==> src/rtl/tsp16_arb_pkg.sv <==
// Shared constants and state type for the 8-way round-robin bus arbiter.
package tsp16_arb_pkg;
  localparam int NUM_REQ = 8;
  localparam int IDX_W   = 3;

  typedef enum logic [0:0] {
    IDLE = 1'b0,
    BUSY = 1'b1
  } arb_state_t;
endpackage

==> src/rtl/bus_rr_arbiter_rr_pick.sv <==
// Round-robin winner search: rotate req so ptr lands on bit 0, take the lowest
// set bit, then add ptr back to get the absolute requester index.
module rr_pick
  import tsp16_arb_pkg::*;
(
  input  logic [NUM_REQ-1:0] req,
  input  logic [IDX_W-1:0]   ptr,
  output logic [IDX_W-1:0]   winner,
  output logic               any
);
  logic [NUM_REQ-1:0] rot;
  logic [IDX_W-1:0]   off;

  always_comb begin
    rot = '0;
    off = '0;
    for (int i = 0; i < NUM_REQ; i++) begin
      rot[i] = req[IDX_W'(i) + ptr];
    end
    // Descending scan so the lowest set bit is the last one written.
    for (int i = NUM_REQ - 1; i >= 0; i--) begin
      if (rot[i]) off = IDX_W'(i);
    end
    winner = off + ptr;
    any    = |req;
  end
endmodule

==> src/rtl/bus_rr_arbiter.sv <==
// Two-state round-robin bus arbiter: the owner keeps the bus until it drops req,
// and every handover passes through one all-zero grant cycle.
// Define ARB_TIMEOUT_EN to revoke a grant after TIMEOUT cycles and pulse timeout.
module bus_rr_arbiter
  import tsp16_arb_pkg::*;
#(
  parameter int unsigned TIMEOUT = 16
) (
  input  logic               clk,
  input  logic               rst_n,
  input  logic [NUM_REQ-1:0] req,
  output logic [NUM_REQ-1:0] gnt,
  output logic [IDX_W-1:0]   gnt_idx,
  output logic               gnt_valid,
  output logic               timeout,
  output arb_state_t         state
);
  logic [IDX_W-1:0] ptr;
  logic [IDX_W-1:0] winner;
  logic             any;

  if (TIMEOUT < 2 || TIMEOUT > 255) begin : g_bad_timeout
    $error("TIMEOUT must lie in 2..255");
  end

  rr_pick u_pick (
    .req    (req),
    .ptr    (ptr),
    .winner (winner),
    .any    (any)
  );

`ifdef ARB_TIMEOUT_EN
  localparam logic [7:0] TMO_LAST = 8'(TIMEOUT - 1);
  logic [7:0] cnt;
  logic       tmo_q;
  assign timeout = tmo_q;
`else
  assign timeout = 1'b0;
`endif

  always_ff @(posedge clk or negedge rst_n) begin
    if (!rst_n) begin
      state     <= IDLE;
      gnt       <= '0;
      gnt_idx   <= '0;
      gnt_valid <= 1'b0;
      ptr       <= '0;
`ifdef ARB_TIMEOUT_EN
      cnt       <= '0;
      tmo_q     <= 1'b0;
`endif
    end else begin
`ifdef ARB_TIMEOUT_EN
      tmo_q <= 1'b0;
`endif
      case (state)
        IDLE: begin
          if (any) begin
            state     <= BUSY;
            gnt       <= NUM_REQ'(1) << winner;
            gnt_idx   <= winner;
            gnt_valid <= 1'b1;
            ptr       <= winner + IDX_W'(1);
`ifdef ARB_TIMEOUT_EN
            cnt       <= '0;
`endif
          end
        end
        BUSY: begin
          // A release always wins over a revoke landing on the same edge.
          if (!req[gnt_idx]) begin
            state     <= IDLE;
            gnt       <= '0;
            gnt_idx   <= '0;
            gnt_valid <= 1'b0;
          end
`ifdef ARB_TIMEOUT_EN
          else if (cnt == TMO_LAST) begin
            state     <= IDLE;
            gnt       <= '0;
            gnt_idx   <= '0;
            gnt_valid <= 1'b0;
            tmo_q     <= 1'b1;
          end else begin
            cnt <= cnt + 8'd1;
          end
`endif
        end
      endcase
    end
  end
endmodule
==> config.mk <==
export PLATFORM = ihp-sg13g2
export DESIGN_NAME = bus_rr_arbiter
export DESIGN_NICKNAME = d
export VERILOG_FILES = /design/src/rtl/tsp16_arb_pkg.sv /design/src/rtl/bus_rr_arbiter_rr_pick.sv /design/src/rtl/bus_rr_arbiter.sv
export SDC_FILE = /design/constraint.sdc
export NUM_CORES = 1
export LEC_CHECK = 0
export ABC_AREA = 1
export BUFFER_PORTS_ARGS = -buffer_cell sg13g2_buf_2
export CAP_MARGIN = 20
export CORE_MARGIN = 30
export CORE_UTILIZATION = 49
export CTS_CLUSTER_SIZE = 4
export DETAILED_ROUTE_END_ITERATION = 16
export GPL_ROUTABILITY_DRIVEN = 0
export PLACE_DENSITY = 0.7
export RECOVER_POWER = 50
export SYNTH_ARGS = -nofsm -noshare
export SYNTH_HDL_FRONTEND = slang
export SYNTH_HIERARCHICAL = 1
export SYNTH_SLANG_ARGS = --single-unit
==> constraint.sdc <==
create_clock -name clk -period 2.74 [get_ports clk]
set_input_delay 0 -clock clk [delete_from_list [all_inputs] [get_ports clk]]
set_output_delay 0 -clock clk [all_outputs]
set_load 0.005 [all_outputs]
==> results.sh, run 1 <==
export IMPL_status="finished, final reports clean"
export IMPL_synth_simple_area_share_pct=51.2
export IMPL_synthMuxAreaShare_pct=0
export IMPL_tapCellCount=0
export IMPL_worstPathCellList="buf_1, xnor2_1, nand2_2, nand2b_2, nand3_1, o21ai_1, and2_2, nand2_2, xnor2_1, nand3_1, nand2_1, nand2_1, nand2_1, nand2_1, nor3_1, nand3_1, nand2_2"
export IMPL_dp_cells=259
export IMPL_drv_fanout=0
export IMPL_die_w_microns=134
export IMPL_cts_resized_gates=0
export IMPL_fin_worst_skew_ns=0.00174
export IMPL_busiest_layer="Metal2"
export IMPL_die_area_sq_mm=0.0181
export IMPL_pre_cts_ws_ns=0.476
export IMPL_ant_nets=0
export IMPL_synth_avg_cell_area_sq_um=11.6
export IMPL_grt_pass1_vias=1460
export IMPL_min_period_ns=2.30
export IMPL_grt_use_metal4_pct=0
export IMPL_worst_slack_ns=0.436
export IMPL_synth_seq_cells=16
export IMPL_mostFrequentLayoutCells="nand2_1 (78), nand2_2 (29), inv_1 (27), nand3_1 (26)"
export IMPL_setup_violations=0
export IMPL_grtUsagemetal3_pct=6.61
export IMPL_rsz0062_at_grt="false"
export IMPL_fmax_ghz=0.434
export IMPL_io_buffers=22
export IMPL_rows=19
export IMPL_worst_slew_pin_slew_ns=0.322
export IMPL_layout_drive_gt1_share_pct=22.0
export IMPL_via_count=1447
export IMPL_clk_pin_slew_ns=0.04
export IMPL_overflow=0
export IMPL_antenna_found_initial=0
export IMPL_crit_buf_inv=1
export IMPL_grt_util_metal2_pct=10.0
export IMPL_min_path_type="in2async"
export IMPL_path_common_cell="nand2_1"
export IMPL_cp_required_ns=2.80
export IMPL_ctsLongestPathBuffers=2
export IMPL_ys_warn_count=4
export IMPL_drt_first_pass_iters=4
export IMPL_syn_inst=235
export IMPL_slowest_stage="xnor2_1"
export IMPL_grt_usage_pct=4.06
export IMPL_cts_root_buf="buf_4"
export IMPL_die_h_microns=134
export IMPL_clock_sink_count=16
export IMPL_drt_iter0_drc=105
export IMPL_cts_max_level=2
export IMPL_maxCapViolations=0
export IMPL_synth_cell_area_sq_mm=0.00271
export IMPL_drc=0
export IMPL_hold_viol=0
export IMPL_ys_types=27
export IMPL_clk_latency_ns=0.18
export IMPL_cts_tree="done"
export IMPL_path_delay_family="simple AND/OR/NAND/NOR gates"
export IMPL_final_common_cell="nand2_1"
export IMPL_cts_hold_buf=0
export IMPL_cts_setup_buffers=0
export IMPL_synth_xor_area_share_pct=3.74
export IMPL_grt_pass1_wl_microns=8480
export IMPL_slew_limit_headroom_pct=87.1
export IMPL_hpwl_microns=4270
export IMPL_wl_microns=5050
export IMPL_layoutNonFillerInstCount=264
export IMPL_routedWlPerCell_microns=19.1
export IMPL_start_kind="flop"
export IMPL_core_area_sq_mm=0.00531
export IMPL_fin_tns_setup_ns=0
export IMPL_synth_comb_area_leader="simple AND/OR/NAND/NOR gates"
export IMPL_worst_setup_path_type="reg2reg"
export IMPL_nets=276
export IMPL_finalCritPeriodShare_pct=84.1
export IMPL_cp_slowest_stage_delay_ns=0.33
export IMPL_cp_arrival_ns=2.37
export IMPL_cts_inserted_buffers=5
export IMPL_end_kind="flop"
export IMPL_initial_core_util_pct=51.1
export IMPL_syn_nets=245
export IMPL_via_per_inst=5.48
export IMPL_synth_compound_area_share_pct=4.55
export IMPL_grt_max_degree=9
export IMPL_final_max_slew_viol_count=0
export IMPL_antennaDiodeCount=0
export IMPL_critPathMaxFanout=8
export IMPL_io_pins=24
export IMPL_area_delta_synth_final_pct=6.68
export IMPL_ys_seq_area_share_pct=28.9
## layer usage
layer / wire [microns] / part of all wire [%]
Metal5: 0 / 0
Metal4: 98 / 1.9
Metal3: 2300 / 46
Metal2: 2650 / 53
## path summary, 6_finish.rpt
kind | from | endpoint | slack, ns | cells after the start
setup / recovery | ptr[1] | gnt[6] | 0.44 | 17
hold / removal | rst_n | gnt[5] | 0.10 | 1
setup reg to reg | ptr[1] | gnt[6] | 0.44 | 17
hold reg to reg | gnt[3] | gnt[3] | 0.29 | 2
max in group asynchronous | rst_n | gnt[3] | 2.41 | 2
min in group clk | req[0] | state | 0.26 | 6
## final cells by class
cell class | count | area [sq um]
Inverter | 29 | 165
Timing Repair Buffer | 31 | 252
Clock buffer | 5 | 72.6
Multi-Input combinational cell | 182 | 1610
Fill cell | 340 | 2410
Sequential cell | 16 | 784
Tie cell | 1 | 7.26
## cell usage after synthesis (all sizes together)
| master | count | area, sq um |
|---|---|---|
| nand2 | 107 | 882 |
| inv | 29 | 165 |
| nand3 | 26 | 236 |
| dfrbpq | 16 | 784 |
| nor2 | 11 | 90.7 |
| a21oi | 9 | 87.1 |
| buf | 7 | 143 |
| nand2b | 5 | 50.8 |
| xnor2 | 5 | 72.6 |
| nor2b | 4 | 39.9 |
| nor4 | 4 | 43.5 |
| o21ai | 4 | 36.3 |
| nor3 | 3 | 27.2 |
| and2 | 2 | 20.0 |
| xor2 | 2 | 29.0 |
| tielo | 1 | 7.26 |
## cells by family after synthesis
kind of cell / Yosys count
other: 1
buffers and inverters: 36
flip-flops: 16
XOR/XNOR: 7
AO/OA/AOI/OAI: 13
AND/OR/NAND/NOR: 162
## per-stage QoR
| stage | area (sq um) | utilization [%] | hold slack (ns) |
|---|---|---|---|
| 2_1_floorplan | 2710 | - | 0.0970 |
| 3_3_place_gp | 2840 | 53.4 | 0.228 |
| 3_5_place_dp | 2840 | 53.4 | 0.234 |
| 4_1_cts | 2910 | 54.8 | 0.0431 |
| 5_1_grt | 2900 | 54.5 | 0.120 |
| 6_report | 2900 | 54.5 | 0.102 |
## sequential cells by signal (all words and copies together), names as in the netlist
register and cells:
gnt_valid 1, state 1, gnt_idx 3, gnt 8, ptr 3
Power of run 1 is left out: the tool's default activity adds up to more than one toggle a clock period on the data nets, which glitch-free logic cannot reach.
==> run 2, diff against run 1 <==
==> constraint.sdc (replaced) <==
create_clock -name clk -period 2.35 [get_ports clk]
set_input_delay 0 -clock clk [delete_from_list [all_inputs] [get_ports clk]]
set_output_delay 0 -clock clk [all_outputs]
set_load 0.005 [all_outputs]
==> run 2 against run 1 <==
Against the previous run: via count down 0.41%; flip-flop and latch count unchanged; wire length hardly changed; fmax is 9.9% higher; hold slack improved by 0.15 ns; critical path depth increased by 3; largest cell class unchanged; core utilization up 0.58 points; clock skew is 0.00073 ns lower; cell area increased by 1.1%.
==> results.sh, run 2 (synthesized netlist as in run 1, its figures left out) <==
export IMPL_final_common_cell="nand2_1"
export IMPL_clk_latency_ns=0.18
export IMPL_cts_max_level=2
export IMPL_cts_tree="done"
export IMPL_largest_register="gnt"
export IMPL_drt_iter0_drc=45
export IMPL_nets=279
export IMPL_io_pins=24
export IMPL_drt_first_pass_iters=4
export IMPL_grt_usage_pct=4.00
export IMPL_end_kind="flop"
export IMPL_min_path_type="in2reg"
export IMPL_rows=19
export IMPL_clock_sink_count=16
export IMPL_clk_pin_slew_ns=0.04
export IMPL_cts_inserted_buffers=5
export IMPL_worst_setup_path_type="reg2reg"
export IMPL_worst_slack_ns=0.253
export IMPL_antennaDiodeCount=0
export IMPL_antenna_found_initial=0
export IMPL_largest_registers="gnt: 8 flops, gnt_idx: 3 flops, ptr: 3 flops"
export IMPL_routedWlPerCell_microns=18.9
export IMPL_drc=0
export IMPL_overflow=0
export IMPL_tapCellCount=0
export IMPL_cts_root_buf="buf_4"
export IMPL_initial_core_util_pct=51.1
export IMPL_final_max_slew_viol_count=0
export IMPL_hold_viol=0
export IMPL_fmax_ghz=0.477
export IMPL_wl_microns=5060
export IMPL_cp_required_ns=2.41
export IMPL_drv_fanout=0
export IMPL_setup_violations=0
export IMPL_die_w_microns=134
export IMPL_setup_reg_to_reg_worst_slack_ns=0.25
export IMPL_start_kind="flop"
export IMPL_area_delta_synth_final_pct=7.82
export IMPL_fin_worst_skew_ns=0.00100
export IMPL_metal4_wirelength_microns=67
export IMPL_metal3_length_microns=2330
export IMPL_ctsLongestPathBuffers=2
export IMPL_finalCritPeriodShare_pct=89.2
export IMPL_via_count=1441
export IMPL_layout_drive_gt1_share_pct=21.0
export IMPL_status="finished, final reports clean"
export IMPL_grt_max_degree=9
export IMPL_die_h_microns=134
export IMPL_largest_reg_flops=8
export IMPL_hpwl_microns=4120
export IMPL_die_area_sq_mm=0.0181
export IMPL_mostFrequentLayoutCells="nand2_1 (76), nand2_2 (31), inv_1 (27), nand3_1 (26), buf_1 (22)"
export IMPL_grt_pass1_wl_microns=8410
export IMPL_cp_arrival_ns=2.16
export IMPL_fin_tns_setup_ns=0
export IMPL_maxCapViolations=0
export IMPL_min_period_ns=2.10
export IMPL_io_buffers=22
export IMPL_slew_limit_headroom_pct=87.5
export IMPL_core_area_sq_mm=0.00531
export IMPL_ant_nets=0
export IMPL_wl_metal2_microns=2650
export IMPL_timing_hold_ws_ns=0.255
export IMPL_pre_cts_ws_ns=0.173
export IMPL_via_per_inst=5.40
export IMPL_worst_slew_pin_slew_ns=0.312
export IMPL_critPathMaxFanout=7
export IMPL_grt_pass1_vias=1493
run 2: changes by cell type in the layout (fill, tap and decap cells not counted):
| cell | previous run | this run |
|---|---|---|
| buf_2 | 15 | 11 |
| dlygate4sd3_1 | 0 | 1 |
| buf_1 | 16 | 22 |
| nand2_2 | 29 | 31 |
| nand2_1 | 78 | 76 |
run 2: final timing paths:
kind,cells after the start,start,to
worst max-delay path,20,ptr[1],gnt[6]
worst min-delay path,6,req[1],ptr[1]
worst max register to register,20,ptr[1],gnt[6]
worst min register to register,2,gnt[3],gnt[3]
max in group asynchronous,3,rst_n,gnt_idx[0]
min in group asynchronous,2,rst_n,gnt[7]
run 2: layout make-up:
class | count | area [sq um]
Inverter | 29 | 165
Sequential cell | 16 | 784
Clock buffer | 5 | 72.6
Tie cell | 1 | 7.26
Multi-Input combinational cell | 182 | 1620
Timing Repair Buffer | 34 | 276
Fill cell | 344 | 2380
run 2: through the flow:
step	instance area, sq um	util (%)	cells
after floorplan	2710	-	235
after global placement	2840	53.4	259
after detailed placement	2840	53.4	259
after CTS	2920	55.1	265
after global routing	2930	55.1	267
final	2930	55.1	267
run 2: timing repair:
item                       in CTS  in global routing
resized for setup               0                  4
hold endpoints to repair        1                  0
setup endpoints to repair       0                  8
hold buffers                    1                  0
setup buffers                   0                  2
run 2: per-layer routing:
metal   vias to the layer above  global-route usage (%)  part of all wire (%)
Metal5                        -                       0                     0
Metal4                        0                       0                   1.3
Metal1                      800                       -                     -
Metal2                      622                    9.44                    52
Metal3                       19                    6.83                    46
run 2: worst max-delay path, stage by stage, from the launching register on:
cell and delay (ns):
dfrbpq_1 0.24, buf_2 0.15, xor2_1 0.20, buf_1 0.12, nand2_1 0.06, nand2_1 0.05, nand2_1 0.05, nand2_1 0.05
nand2_2 0.05, nand2_1 0.05, nand2_2 0.06, nand2_2 0.04, xnor2_1 0.09, nand3_1 0.15, nand2_1 0.06, nand2_1 0.07
nand2_2 0.08, nand2_2 0.10, nor3_1 0.13, nand3_1 0.12, nand2_2 0.05
Power of run 2 is left out for the same reason.
==> run 3, diff against run 2 <==
--- a/config.mk
+++ b/config.mk
@@ -6,7 +6,7 @@
 export NUM_CORES = 1
 export LEC_CHECK = 0
 export ABC_AREA = 1
-export BUFFER_PORTS_ARGS = -buffer_cell sg13g2_buf_2
+export BUFFER_PORTS_ARGS = -buffer_cell sg13g2_buf_4
 export CAP_MARGIN = 20
 export CORE_MARGIN = 30
 export CORE_UTILIZATION = 49
==> run 3 against run 2 <==
Against the previous run: clock skew grew 0.00062 ns; largest cell class unchanged; flip-flop and latch count did not move; fmax increased by 1.3%; sequential share of layout area fell by 1.2 points; die area stayed put; cell area grew 4.7%; count of clock-buffer cells in the layout unchanged; highest routed layer unchanged; critical path depth fell by 1; register-to-register slack improved by 0.03 ns; hold slack got worse by 0.019 ns; setup slack improved by 0.028 ns; critical endpoint is now gnt[1].
==> results.sh, run 3 (synthesized netlist as in run 1, its figures left out) <==
export IMPL_min_to="state"
export IMPL_hpwl_microns=4140
export IMPL_cp_required_ns=2.42
export IMPL_die_w_microns=134
export IMPL_setup_reg_to_reg_worst_slack_ns=0.28
export IMPL_utilization_pct=57.7
export IMPL_start_kind="flop"
export IMPL_core_area_sq_mm=0.00531
export IMPL_grt_pass1_wl_microns=8190
export IMPL_wl_microns=5080
export IMPL_die_area_sq_mm=0.0181
export IMPL_die_h_microns=134
export IMPL_fmax_ghz=0.483
export IMPL_largest_register="gnt"
export IMPL_initial_core_util_pct=51.1
export IMPL_hold_viol=0
export IMPL_cp_arrival_ns=2.14
export IMPL_via_per_inst=5.31
export IMPL_nets=279
export IMPL_maxCapViolations=0
export IMPL_tapCellCount=0
export IMPL_min_period_ns=2.07
export IMPL_min_path_type="in2reg"
export IMPL_fin_tns_setup_ns=0
export IMPL_largest_registers="gnt: 8 flops, gnt_idx: 3 flops, ptr: 3 flops"
export IMPL_layout_drive_gt1_share_pct=21.7
export IMPL_crit_reg2reg_capture="gnt[1]"
export IMPL_fin_worst_skew_ns=0.00162
export IMPL_io_pins=24
export IMPL_grt_usage_pct=4.00
export IMPL_antennaDiodeCount=0
export IMPL_rsz0062_at_grt="false"
export IMPL_clock_sink_count=16
export IMPL_io_buffers=22
export IMPL_reg2reg_from="ptr[0]"
export IMPL_hold_depth=7
export IMPL_status="finished, final reports clean"
export IMPL_via_count=1418
export IMPL_grt_pass1_vias=1432
export IMPL_worst_slew_pin_slew_ns=0.361
export IMPL_final_common_cell="nand2_1"
export IMPL_final_max_slew_viol_count=0
export IMPL_drt_first_pass_iters=4
export IMPL_cts_max_level=2
export IMPL_drt_iter0_drc=87
export IMPL_drc=0
export IMPL_clk_pin_slew_ns=0.04
export IMPL_ff2ff_path_depth=19
export IMPL_slew_limit_headroom_pct=85.6
export IMPL_finalCritPeriodShare_pct=88.1
export IMPL_worst_setup_path_type="reg2reg"
export IMPL_rows=19
export IMPL_cts_inserted_buffers=5
export IMPL_pre_cts_ws_ns=0.213
export IMPL_setup_violations=0
export IMPL_worst_slack_ns=0.281
export IMPL_layoutNonFillerInstCount=267
export IMPL_fillers=330
export IMPL_largest_reg_flops=8
export IMPL_cts_tree="done"
export IMPL_cts_root_buf="buf_4"
export IMPL_clk_latency_ns=0.18
export IMPL_dp_cells=260
export IMPL_ant_nets=0
export IMPL_ctsLongestPathBuffers=2
export IMPL_mostFrequentLayoutCells="nand2_1 (77), nand2_2 (30), inv_1 (27), nand3_1 (26), dfrbpq_1 (16)"
export IMPL_area_delta_synth_final_pct=12.9
export IMPL_grt_max_degree=9
export IMPL_routedWlPerCell_microns=19.0
export IMPL_overflow=0
export IMPL_hold_path_startpoint="req[4]"
export IMPL_antenna_found_initial=0
export IMPL_end_kind="flop"
export IMPL_critPathMaxFanout=7
export IMPL_drv_fanout=0
run 3: how the worst max path moves through the flow:
stage / from / to / slack, ns / depth (start not counted)
final: ptr[0] / gnt[1] / 0.28 / 19
after global routing: ptr[1] / gnt[1] / 0.03 / 18
after CTS: ptr[1] / gnt[6] / 0.19 / 20
after detailed placement: ptr[1] / gnt[6] / 0.21 / 20
after global placement: ptr[1] / gnt[6] / 0.21 / 20
after floorplan: ptr[1] / gnt[5] / 0.49 / 17
run 3: through the flow:
stage,hold WS (ns),instance area (sq um)
2_1_floorplan,0.0970,2710
3_3_place_gp,0.196,2960
3_5_place_dp,0.196,2960
4_1_cts,0.00269,3040
5_1_grt,0.266,3060
6_report,0.236,3060
run 3: cell type report:
class | count | area, sq um | area share [%]
tie cells | 1 | 7.26 | 0.237
multi-input cells | 182 | 1620 | 52.8
inverters | 29 | 165 | 5.39
clock buffers | 5 | 72.6 | 2.37
repair buffers | 34 | 417 | 13.6
flip-flops and latches | 16 | 784 | 25.6
run 3: worst max-delay path, cell delays in order, from the launching register on:
cell	delay, ns
dfrbpq_1	0.27
buf_2	0.15
xnor2_1	0.10
buf_2	0.12
nand2_1	0.05
nand2_1	0.07
inv_1	0.04
nand2_1	0.03
nand2_1	0.06
nand2_2	0.04
nand2_1	0.06
nand2_2	0.04
nand2_2	0.05
xnor2_1	0.11
nand3_1	0.14
nand3_1	0.06
nand2_1	0.17
nor4_1	0.20
nand3_1	0.14
nand2_2	0.05
run 3: timing repair:
| action | in CTS | in global routing |
|---|---|---|
| endpoints found under the setup margin | 0 | 8 |
| setup buffers | 0 | 1 |
| resized for setup | 0 | 5 |
| hold buffers | 0 | 1 |
| hold endpoints to repair | 0 | 4 |
run 3: metal layers:
layer   track usage [%]  up-vias  routed length, microns
Metal5                0        -                       0
Metal1                -      801                       -
Metal3             7.26       14                    2430
Metal4                0        0                      48
Metal2             8.87      603                    2600
Power of run 3 is left out for the same reason.
